===== src/rtl/fifo_tx_pkg.sv =====
// fifo_tx_pkg: shared FSM states, parity encodings and idle line level for the FIFO-fed UART transmitter
package fifo_tx_pkg;
  typedef enum logic [2:0] {S_IDLE, S_READ, S_WAIT, S_START, S_DATA, S_PARITY, S_STOP} state_t;
  localparam int PAR_NONE = 0;
  localparam int PAR_EVEN = 1;
  localparam int PAR_ODD = 2;
  localparam logic IDLE_LVL = 1'b1;
endpackage


===== src/rtl/fifo_uart_tx_baud_counter.sv =====
// baud_counter: bit-period counter 0..CLKS_PER_BIT-1 (clk, reset, i_clr in; o_bit_end last cycle, o_pre_end one before)
module baud_counter #(
  parameter int CLKS_PER_BIT = 16
) (
  input  logic clk,
  input  logic reset,
  input  logic i_clr,
  output logic o_bit_end,
  output logic o_pre_end
);
  localparam int W = CLKS_PER_BIT > 1 ? $clog2(CLKS_PER_BIT) : 1;
  logic [W-1:0] r_cnt;
  assign o_bit_end = r_cnt == W'(CLKS_PER_BIT - 1);
  assign o_pre_end = r_cnt == W'(CLKS_PER_BIT - 2);
  always_ff @(posedge clk)
    r_cnt <= (reset || i_clr || o_bit_end) ? '0 : r_cnt + 1'b1;
endmodule


===== src/rtl/fifo_uart_tx.sv =====
// fifo_uart_tx: pops FIFO bytes (REN/fifo_data/empty) and sends them as serial frames on tx (busy, frame_done status)
module fifo_uart_tx import fifo_tx_pkg::*; #(
  parameter int CLKS_PER_BIT = 16,
  parameter int PARITY = PAR_NONE,
  parameter int STOP_BITS = 1
) (
  input  logic       clk,
  input  logic       reset,
  input  logic       enable,
  input  logic       empty,
  input  logic [7:0] fifo_data,
  output logic       REN,
  output logic       tx,
  output logic       busy,
  output logic       frame_done
);
  state_t r_state;
  logic [7:0] r_shift;
  logic [2:0] r_idx;
  logic r_par;
  logic r_tx;
  logic r_done;
  logic w_bit_end;
  logic w_pre_end;
  logic w_clr;
  logic w_last_stop;
  assign w_clr = r_state inside {S_IDLE, S_READ, S_WAIT};
  assign w_last_stop = r_idx == 3'(STOP_BITS - 1);
  assign REN = r_state == S_READ;
  assign busy = r_state != S_IDLE;
  assign tx = r_tx;
  assign frame_done = r_done;
  baud_counter #(.CLKS_PER_BIT(CLKS_PER_BIT)) u_baud (
    .clk       (clk),
    .reset     (reset),
    .i_clr     (w_clr),
    .o_bit_end (w_bit_end),
    .o_pre_end (w_pre_end)
  );
  // tx is registered, so each transition loads the level of the state being entered
  always_ff @(posedge clk) begin
    if (reset) begin
      r_state <= S_IDLE;
      r_shift <= '0;
      r_idx <= '0;
      r_par <= 1'b0;
      r_tx <= IDLE_LVL;
      r_done <= 1'b0;
    end else begin
      r_done <= r_state == S_STOP && w_last_stop && w_pre_end;
      case (r_state)
        S_IDLE: begin
          r_tx <= IDLE_LVL;
          if (enable && !empty) r_state <= S_READ;
        end
        S_READ: r_state <= S_WAIT;
        S_WAIT: begin
          r_shift <= fifo_data;
          r_par <= PARITY == PAR_ODD ? ~^fifo_data : ^fifo_data;
          r_idx <= '0;
          r_tx <= 1'b0;
          r_state <= S_START;
        end
        S_START: if (w_bit_end) begin
          r_tx <= r_shift[0];
          r_state <= S_DATA;
        end
        S_DATA: if (w_bit_end) begin
          r_shift <= r_shift >> 1;
          if (r_idx == 3'd7) begin
            r_idx <= '0;
            r_tx <= PARITY != PAR_NONE ? r_par : IDLE_LVL;
            r_state <= PARITY != PAR_NONE ? S_PARITY : S_STOP;
          end else begin
            r_idx <= r_idx + 1'b1;
            r_tx <= r_shift[1];
          end
        end
        S_PARITY: if (w_bit_end) begin
          r_tx <= IDLE_LVL;
          r_state <= S_STOP;
        end
        S_STOP: if (w_bit_end) begin
          r_idx <= w_last_stop ? '0 : r_idx + 1'b1;
          if (w_last_stop) r_state <= S_IDLE;
        end
        default: r_state <= S_IDLE;
      endcase
    end
  end
endmodule


===== config.mk =====
export PLATFORM = asap7
export DESIGN_NAME = fifo_uart_tx
export DESIGN_NICKNAME = d
export VERILOG_FILES = /design/src/rtl/fifo_tx_pkg.sv /design/src/rtl/fifo_uart_tx_baud_counter.sv /design/src/rtl/fifo_uart_tx.sv
export SDC_FILE = /design/constraint.sdc
export NUM_CORES = 1
export LEC_CHECK = 0
export BUFFER_PORTS_ARGS = -buffer_cell BUFx2_ASAP7_75t_R
export CAP_MARGIN = 10
export CORE_ASPECT_RATIO = 1.75
export CORE_MARGIN = 3
export CORE_UTILIZATION = 57
export CORNER = TC
export DETAILED_ROUTE_END_ITERATION = 10
export PLACE_DENSITY = 0.77
export REMOVE_ABC_BUFFERS = 1
export SYNTH_ARGS = -nofsm -noshare
export SYNTH_HDL_FRONTEND = slang
export SYNTH_SLANG_ARGS = --single-unit

===== constraint.sdc =====
# times in ps, capacitances in fF
create_clock -name clk -period 301 [get_ports clk]
set_input_delay 60.2 -clock clk [delete_from_list [all_inputs] [get_ports clk]]
set_output_delay 60.2 -clock clk [all_outputs]
set_load 5 [all_outputs]

==> metrics.cfg, run 1 <==
[synth]
ys_seq_area_share_pct=35.9
yosys_register_bits=20
yosys-top-cells-area=DFFHQNx1 36%, AOI211x1 6.5%, OA211x2 6.5%, NAND2x1 4.8%, OA21x2 4.4%
yosysTopAreaCell=DFFHQNx1
synthDistinctLibCells=24
synthSimpleGateAreaFrac_pct=24.6
synth_compound_area_share_pct=30.5
syn_inst=127
syn-cell-area_um2=16.3
synthXorXnorAreaFrac_pct=0.987
synth_area_per_cell_um2=0.128
synth_comb_area_leader=compound AO/OA/AOI/OAI gates
yosys_warnings=1
synth-adder-area-share_pct=0
synth_top_area_share_pct=35.9

[place]
place_congestion=0.504
portBuffers=15
dp.cells=194
hpwl_um=264
dpl_cell_area_um2=18.9

[grt]
grt_pass1_vias=1212
grt_usage_pct=3.22
globalRouteOverflowTotal=0
grt_max_degree=14
grt_pass1_wl_um=548

[clocking]
cts.htree.levels=1
cts_buffers=3
clkLatencyLatePin_ps=48
ctsResizeCount=0
hold_buffers=0
cts_buffer_depth=2
clkTransAtPathRegs_ps=38
cts-root-buf=BUFx2
clock-sinks=20
cts_tree=done
cts_setup_buffers=0

[routing]
wl_um=331
wl_m4_um=35
dr_wl_m3_um=174
drtPass1Iterations=2
ant_nets=0
top_layer=M5
drtIter0Drc=29
drc_errors=0
route.layer.m2.wl_um=107
via_per_inst=6.03
vias=1194
routedWlPerCell_um=1.67

[floorplanning]
start_util_pct=60.3
die_h_um=13.1
core_area_um2=27.0
fp-row-count=25
ioPinCount=16
die_area_um2=131
die_x_um=10.0

[layout]
n_antenna_cell=0
layout_commonest_cell=DFFHQNx1
fillCellCount=145
final_cells=198
postLayoutCellArea_um2=19.3
area_growth_syn_to_layout_pct=18.6
layout_common_cells=20 x DFFHQNx1, 18 x BUFx2, 15 x INVx1
drive_gt1_share_pct=35.1
nets=161

[critical_path]
path_class=flip-flop to output port
crit_path_start_kind=flip-flop
r2r-end=r_idx[2]$_SDFFE_PP0P_
path_cells=INVx1 -> BUFx3 -> AND3x1 -> BUFx2
r2r_slack_ps=21
crit_cells=4
endpoint_kind=output port
crit_family=flip-flops
endpoint=REN
required_ps=241
crit_fanout=7
crit_path_max_incr_delay_ps=77
crit_slowest_cell=DFFHQNx1
crit_arrival_ps=225
ff2ff_path_depth=5
startpoint=r_state[0]$_SDFFE_PP0P_
crit_buf_inv=3
rr_startpoint=u_baud.r_cnt[3]$_SDFF_PP0_

[status]
status=completed

[timing]
slew_headroom_pct=68.6
worstMarginPinSlew_ps=101
finalCritPeriodShare_pct=94.9
period_needed_ps=286
fin_setup_tns_ps=0
clock-skew-final_ps=4.12
hold_violations=0
fmax_ghz=3.50
drv_slew=0
finalSetupViolCount=0
timing.hold.ws_ps=39.7
rsz0062_at_grt=no

[power]
power.density_mw_per_mm2=8540
vdd_ir_drop_max_mv=2.69
p_leak_uw=0.0170

[min_path]
hp-class=input pin to flip-flop

[job]
drv_cap=0

worst min-delay path by stage:
stage                            start                      end  depth (start not counted)  slack, ps
3_5_place_dp   r_shift[0]$_SDFFE_PP0P_  r_shift[0]$_SDFFE_PP0P_                          1         57
4_1_cts                          reset  r_state[1]$_SDFFE_PP0P_                          2         41
6_report                         reset  r_state[1]$_SDFFE_PP0P_                          2         40
3_3_place_gp   r_shift[0]$_SDFFE_PP0P_  r_shift[0]$_SDFFE_PP0P_                          1         58
2_1_floorplan  r_shift[0]$_SDFFE_PP0P_  r_shift[0]$_SDFFE_PP0P_                          1         55
5_1_grt                          reset  r_state[2]$_SDFFE_PP0P_                          2         40
synth_stat cells (all sizes together):
library cell / n
AND2: 6
NOR2: 5
BUF: 7
AO32: 1
DFFHQN: 20
AND3: 8
NAND3: 1
AOI21: 5
OR5: 2
OR3: 6
AO21: 5
INV: 15
OAI21: 6
AND4: 2
AOI22: 1
OR4: 3
OA211: 9
AO221: 1
AND5: 1
AOI211: 6
XOR2: 1
NAND2: 9
OA21: 7
per-stage QoR:
stage | setup slack, ps | utilization, % | power, uW
after CTS | 15.9 | 71.5 | 164
after floorplan | 26.6 | - | 115
after detailed placement | 27.0 | 70.2 | 126
after global placement | 33.0 | 70.2 | 126
final | 15.4 | 71.5 | 165
after global routing | 4.07 | 71.5 | 169
report_power, final:
part | total, uW | internal (uW) | leakage (uW) | switching [uW]
Sequential | 87.7 | 84.6 | 0.00440 | 3.13
Combinational | 34.7 | 15.7 | 0.0123 | 19.0
Clock | 42.2 | 16.4 | 0.000341 | 25.9
Total | 165 | 117 | 0.0170 | 48.0
metal layers:
layer  track usage (%)  vias to the layer above
M1                   -                      495
M5                1.31                        0
M2                5.36                      638
M7                   0                        -
M6                   0                        0
M3                6.96                       51
M4                1.95                       10
cell type report:
type,count,area [um2],area share (%)
Multi-Input combinational cell,85,9.11,47.3
Sequential cell,20,5.83,30.3
Timing Repair Buffer,24,1.88,9.76
Tap cell,50,1.46,7.56
Inverter,15,0.656,3.40
Clock buffer,4,0.335,1.74
worst reg2reg max path: cells and delay by family, from the launching register on:
family / cells / stage delay [ps]
AO/OA/AOI/OAI: 2 / 61
AND/OR/NAND/NOR: 2 / 111
flip-flops: 1 / 69
buffers and inverters: 1 / 32
cell families (layout without fill, tap and decap cells):
family	after synthesis	count (layout)
compound gates	41	41
xor+xnor	1	1
buf+inv	22	43
flops	20	20
simple gates	43	43
sequential cells by signal (all words and copies together), names as in the netlist:
register / flops
tx: 1
r_idx: 3
u_baud.r_cnt: 4
r_state: 3
r_shift: 8
frame_done: 1
(Power assumes the default switching activity.)
==> inputs of run 2 (changes only) <==
SYNTH_HIERARCHICAL = 1   (was default)
SYNTH_MINIMUM_KEEP_SIZE = 0   (was default)
==> run 2 against run 1 <==
Effect of this change: global-route usage is 0.094 points lower; critical path depth stayed put; power is 100% higher; cell area is 4.2% higher; clock skew is 0.46 ps lower; hold slack better by 1.3 ps; critical path type unchanged; utilization is 1.8 points lower; via count is 4.6% higher; die area is 3.0% higher; final cell count is 6.6% higher.
==> metrics.cfg, run 2 <==
[status]
status=completed  ; unchanged

[routing]
wl_m4_um=32  ; was 35 um
via_per_inst=5.92  ; was 6.03
dr_wl_m3_um=171  ; was 174 um
route.layer.m2.wl_um=112  ; was 107 um
wl_um=328  ; was 331 um
drtPass1Iterations=3  ; was 2
ant_nets=0  ; unchanged
routedWlPerCell_um=1.55  ; was 1.67 um
drtIter0Drc=52  ; was 29
vias=1249  ; was 1194
drc_errors=0  ; unchanged

[floorplanning]
ioPinCount=16  ; unchanged
fp-row-count=26  ; was 25
die_h_um=13.3  ; was 13.1 um
die_area_um2=135  ; was 131 um2
start_util_pct=60.1  ; was 60.3%
die_x_um=10.2  ; was 10.0 um
core_area_um2=28.8  ; was 27.0 um2

[critical_path]
crit_arrival_ps=221  ; was 225 ps
path_class=flip-flop to output port  ; unchanged
crit_fanout=8  ; was 7
path_cells=BUFx3 -> AND3x1 -> INVx1 -> BUFx2  ; was INVx1 -> BUFx3 -> AND3x1 -> BUFx2
ff2ff_path_depth=6  ; was 5
crit_path_start_kind=flip-flop  ; unchanged
r2r-end=r_state[2]$_SDFFE_PP0P_  ; was r_idx[2]$_SDFFE_PP0P_
crit_path_max_incr_delay_ps=79  ; was 77 ps
required_ps=241  ; about the same
r2r_slack_ps=27  ; was 21 ps
rr_startpoint=u_baud/r_cnt[0]$_SDFF_PP0_  ; was u_baud.r_cnt[3]$_SDFF_PP0_
crit_slowest_cell=DFFHQNx1  ; unchanged
endpoint_kind=output port  ; unchanged

[clocking]
clock-sinks=20  ; unchanged
clkTransAtPathRegs_ps=33  ; was 38 ps
ctsResizeCount=0  ; unchanged
clkLatencyLatePin_ps=46  ; was 48 ps
cts_buffer_depth=2  ; unchanged
cts_buffers=3  ; unchanged
cts.htree.levels=1  ; unchanged
cts_setup_buffers=0  ; unchanged
cts-root-buf=BUFx2  ; unchanged
hold_buffers=0  ; unchanged
cts_tree=done  ; unchanged

[layout]
post-route-util_pct=69.7  ; was 71.5%
layout_commonest_cell=DFFHQNx1  ; unchanged
layout_common_cells=20 x DFFHQNx1, 18 x BUFx2, 16 x NOR2x1  ; was 20 x DFFHQNx1, 18 x BUFx2, 15 x INVx1
fillCellCount=181  ; was 145
ff_latch_area_um2=5.83  ; unchanged
area_growth_syn_to_layout_pct=16.0  ; was 18.6%
nets=173  ; was 161
drive_gt1_share_pct=34.6  ; was 35.1%
multi_input_area_um2=10.0  ; was 9.11 um2
postLayoutCellArea_um2=20.1  ; was 19.3 um2
largest_registers=r_shift (8), u_baud/r_cnt (4)  ; was r_shift (8), u_baud.r_cnt (4)
largest_reg_flops=8  ; unchanged
n_antenna_cell=0  ; unchanged
top_register=r_shift  ; unchanged

[synth]
yosys-top-cells-area=DFFHQNx1 34%, NOR2x1 8.1%, AO21x1 7.1%, OA211x2 5.4%, NAND2x1 4.0%  ; was DFFHQNx1 36%, AOI211x1 6.5%, OA211x2 6.5%, NAND2x1 4.8%, OA21x2 4.4%
yosys_warnings=33  ; was 1
syn_inst=142  ; was 127
synthDistinctLibCells=30  ; was 24
ys_seq_area_share_pct=33.7  ; was 35.9%
synth_flop_cell=DFFHQNx1  ; unchanged
synth.most_common_cell=DFFHQNx1  ; unchanged
yosysTopAreaCell=DFFHQNx1  ; unchanged
ys_top_cells_by_count=20 x DFFHQNx1, 16 x NOR2x1, 14 x AO21x1  ; was 20 x DFFHQNx1, 15 x INVx1, 9 x NAND2x1, 9 x OA211x2, 8 x AND3x1
async_reset_ff_share_pct=0  ; unchanged
yosys_register_bits=20  ; unchanged
synth_top_area_share_pct=33.7  ; was 35.9%
syn-cell-area_um2=17.3  ; was 16.3 um2
synth_area_per_cell_um2=0.122  ; was 0.128 um2

[timing]
finalCritPeriodShare_pct=93.6  ; was 94.9%
period_needed_ps=282  ; was 286 ps
clock-skew-final_ps=3.66  ; was 4.12 ps
hold_violations=0  ; unchanged
drv_slew=0  ; unchanged
finalSetupViolCount=0  ; unchanged
slew_headroom_pct=65.5  ; was 68.6%
fmax_ghz=3.55  ; was 3.50 GHz
rsz0062_at_grt=no  ; unchanged
worstMarginPinSlew_ps=110  ; was 101 ps

[place]
hpwl_um=267  ; was 264 um
place_congestion=0.518  ; was 0.504
dpl_cell_area_um2=19.9  ; was 18.9 um2
portBuffers=15  ; unchanged

[grt]
grt_max_degree=15  ; was 14
globalRouteOverflowTotal=0  ; unchanged
m3_usage_pct=6.50  ; was 6.96%
use_m2_pct=5.83  ; was 5.36%
grt_pass1_wl_um=555  ; was 548 um
grt_pass1_vias=1199  ; was 1212
top_usage_layer=M3  ; unchanged
grt_usage_pct=3.12  ; was 3.22%
m4_usage_pct=1.64  ; was 1.95%

[power]
p_leak_uw=0.0172  ; was 0.0170 uW
vdd_ir_drop_max_mv=4.32  ; was 2.69 mV
power.density_mw_per_mm2=16700  ; was 8540 mW/mm2

[min_path]
hold_path_depth=2  ; unchanged
hold_end=r_idx[0]$_SDFFE_PP0P_  ; was r_state[1]$_SDFFE_PP0P_
hold_path_startpoint=reset  ; unchanged
hp-class=input pin to flip-flop  ; unchanged

[job]
drv_cap=0  ; unchanged

## run 2: changes by cell type in the layout (fill, tap and decap cells not counted), moves of 2 or more
| cell | change |
|---|---|
| AOI21x1 | -3 |
| AND4x1 | +3 |
| AO21x1 | +9 |
| AND3x1 | -3 |
| NOR2x1 | +11 |
| AOI211x1 | -4 |
| OR3x1 | +2 |
| INVx1 | -3 |
| OAI21x1 | -3 |
| OR2x2 | +2 |
| BUFx3 | -2 |
## run 2: worst max path at each step
stage	from	to	slack (ps)	depth (start not counted)
5_1_grt	r_state[2]$_SDFFE_PP0P_	busy	12	4
2_1_floorplan	r_state[0]$_SDFFE_PP0P_	tx$_SDFFE_PP1P_	-1	5
4_1_cts	r_state[2]$_SDFFE_PP0P_	busy	18	4
3_5_place_dp	u_baud/r_cnt[0]$_SDFF_PP0_	r_state[1]$_SDFFE_PP0P_	30	6
6_report	r_state[2]$_SDFFE_PP0P_	busy	19	4
3_3_place_gp	u_baud/r_cnt[0]$_SDFF_PP0_	r_state[1]$_SDFFE_PP0P_	34	6
## run 2: cell type report
cell class                      instances  area share, %
Multi-Input combinational cell         99           49.8
Sequential cell                        20           29.0
Timing Repair Buffer                   23           9.22
Tap cell                               52           7.55
Inverter                               14           3.27
Clock buffer                            3           1.09
## run 2: power breakdown
group / leakage [uW] / switching (uW) / total (uW) / internal, uW
logic: 0.0126 / 89.5 / 169 / 79.5
clock network: 0.000205 / 22.9 / 33.4 / 10.4
registers: 0.00442 / 19.0 / 133 / 114
total: 0.0172 / 131 / 335 / 204
## run 2: kinds of logic (layout without fill, tap and decap cells)
group / count (synthesis) / after routing / synth area share [%]
AOI/OAI and AO/OA: 38 / 38 / 24.1
xor gates and xnor gates: 1 / 1 / 0.927
buffers and inverters: 23 / 40 / 8.51
DFF: 20 / 20 / 33.7
and+or+nand+nor: 60 / 60 / 32.8
## run 2: per-stage QoR
step / hold WS [ps] / setup slack (ps) / total power, uW / std cells / setup TNS [ps]
after floorplan: 57.4 / -1.29 / 271 / 133 / -1.29
after detailed placement: 70.2 / 30.0 / 306 / 208 / 0
after global routing: 39.3 / 11.7 / 348 / 211 / 0
final: 41.0 / 19.4 / 335 / 211 / 0
after CTS: 39.8 / 18.3 / 337 / 211 / 0
after global placement: 69.3 / 34.4 / 304 / 208 / 0
## run 2: layer usage
metal,share of wire [%],vias to the layer above
M3,52,40
M2,34,673
M4,9.8,8
M5,3.4,0
M7,0,-
M1,-,528
M6,0,0
## run 2: worst max-delay path, delay by kind of cell, from the launching register on
| kind | cells | cell delay [ps] |
|---|---|---|
| flip-flops | 1 | 79 |
| buffers and inverters | 3 | 68 |
| AND/OR/NAND/NOR | 1 | 26 |
==> inputs of run 3 (changes only) <==
PLACE_DENSITY = 0.79   (was 0.77)
==> run 3 against run 2 <==
Effect of this change: die area unchanged; non-clock buffer count decreased by 1; global-route usage about the same; sequential power increased by 3%; clock power decreased by 2%.
==> metrics.cfg, run 3 (synthesis gave the netlist of run 2 again) <==
[status]
status=completed  ; unchanged

[grt]
m4_usage_pct=1.49  ; was 1.64%
globalRouteOverflowTotal=0  ; unchanged
m3_usage_pct=6.59  ; was 6.50%
use_m2_pct=5.52  ; was 5.83%
grt_pass1_vias=1209  ; was 1199
top_usage_layer=M3  ; unchanged
grt_max_degree=15  ; unchanged
grt_pass1_wl_um=544  ; was 555 um
grt_usage_pct=3.08  ; was 3.12%

[layout]
n_antenna_cell=0  ; unchanged
drive_gt1_share_pct=34.2  ; was 34.6%
post-route-util_pct=69.2  ; was 69.7%
layout_common_cells=20 x DFFHQNx1, 18 x BUFx2, 16 x NOR2x1  ; unchanged
largest_reg_flops=8  ; unchanged
fillCellCount=156  ; was 181
nets=172  ; was 173
postLayoutCellArea_um2=19.9  ; was 20.1 um2
top_register=r_shift  ; unchanged
layout_commonest_cell=DFFHQNx1  ; unchanged
area_growth_syn_to_layout_pct=15.2  ; was 16.0%
largest_registers=r_shift (8), u_baud/r_cnt (4)  ; unchanged

[critical_path]
required_ps=241  ; about the same
crit_family=flip-flops  ; unchanged
crit_path_max_incr_delay_ps=80  ; was 79 ps
endpoint_kind=output port  ; unchanged
path_class=flip-flop to output port  ; unchanged
crit_fanout=9  ; was 8
path_cells=BUFx3 -> AND3x1 -> INVx1 -> BUFx2  ; unchanged
crit_slowest_cell=DFFHQNx1  ; unchanged
crit_buf_inv=3  ; unchanged
crit_path_start_kind=flip-flop  ; unchanged
crit_arrival_ps=225  ; was 221 ps

[clocking]
cts_buffer_depth=2  ; unchanged
clkTransAtPathRegs_ps=32  ; was 33 ps
clock-sinks=20  ; unchanged
cts-root-buf=BUFx2  ; unchanged
cts_tree=done  ; unchanged
cts_setup_buffers=0  ; unchanged
cts.htree.levels=1  ; unchanged
hold_buffers=0  ; unchanged
clkLatencyLatePin_ps=45  ; was 46 ps
cts_buffers=3  ; unchanged
ctsResizeCount=0  ; unchanged

[floorplanning]
die_area_um2=135  ; unchanged
die_x_um=10.2  ; unchanged
die_h_um=13.3  ; unchanged
core_area_um2=28.8  ; unchanged
start_util_pct=60.1  ; unchanged
fp-row-count=26  ; unchanged
ioPinCount=16  ; unchanged

[timing]
drv_slew=0  ; unchanged
period_needed_ps=285  ; was 282 ps
worstMarginPinSlew_ps=111  ; was 110 ps
rsz0062_at_grt=no  ; unchanged
finalCritPeriodShare_pct=94.6  ; was 93.6%
fmax_ghz=3.51  ; was 3.55 GHz
clock-skew-final_ps=3.58  ; was 3.66 ps
worst_slack_ps=16.3  ; was 19.4 ps
hold_violations=0  ; unchanged
finalSetupViolCount=0  ; unchanged
slew_headroom_pct=65.2  ; was 65.5%

[min_path]
hp-class=input pin to flip-flop  ; unchanged

[place]
dp_slack_ps=26.9  ; was 30.0 ps
dpl_cell_area_um2=19.7  ; was 19.9 um2
portBuffers=15  ; unchanged
place_congestion=0.514  ; was 0.518
hpwl_um=271  ; was 267 um

[routing]
routedWlPerCell_um=1.60  ; was 1.55 um
ant_nets=0  ; unchanged
wl_um=335  ; was 328 um
drc_errors=0  ; unchanged
drtPass1Iterations=2  ; was 3
drtIter0Drc=82  ; was 52
via_per_inst=5.98  ; was 5.92
vias=1256  ; was 1249

[power]
p_leak_uw=0.0169  ; was 0.0172 uW
vdd_ir_drop_max_mv=4.89  ; was 4.32 mV
power.density_mw_per_mm2=16700  ; about the same
finalPower_uw=332  ; was 335 uW

[job]
drv_cap=0  ; unchanged

## run 3: changes by cell type in the layout (fill, tap and decap cells not counted)
cell    previous run  this run
BUFx6f             1         0
## run 3: cell type report
class / count / area, um2 / share of cell area, %
Tap cell: 52 / 1.52 / 7.61
Clock buffer: 3 / 0.219 / 1.10
Inverter: 14 / 0.656 / 3.29
Sequential cell: 20 / 5.83 / 29.3
Timing Repair Buffer: 22 / 1.71 / 8.56
Multi-Input combinational cell: 99 / 10.0 / 50.2
## run 3: worst paths after layout
check / start / end / slack [ps] / depth (start not counted)
worst max-delay path: r_state[2]$_SDFFE_PP0P_ / busy / 16 / 4
worst min register to register: r_idx[1]$_SDFFE_PP0P_ / frame_done$_SDFF_PP0_ / 71 / 1
worst max register to register: u_baud/r_cnt[2]$_SDFF_PP0_ / r_state[2]$_SDFFE_PP0P_ / 24 / 6
worst min-delay path: reset / r_idx[0]$_SDFFE_PP0P_ / 42 / 2
## run 3: metal layers
metal  wire, um  up-vias
M3          172       41
M1            -      526
M4           26        9
M2          123      680
M7            0        -
M5           13        0
M6            0        0
## run 3: report_power, final
part | internal [uW] | switching, uW
combinational | 77.3 | 85.6
clock | 10.4 | 22.4
sequential | 114 | 22.7
## run 3: through the flow
stage          hold slack [ps]  setup TNS [ps]  std cells
6_report                  42.0               0        210
5_1_grt                   40.6               0        210
4_1_cts                   40.0               0        210
3_5_place_dp              69.9               0        207
3_3_place_gp              69.6               0        207
2_1_floorplan             57.4           -1.29        133
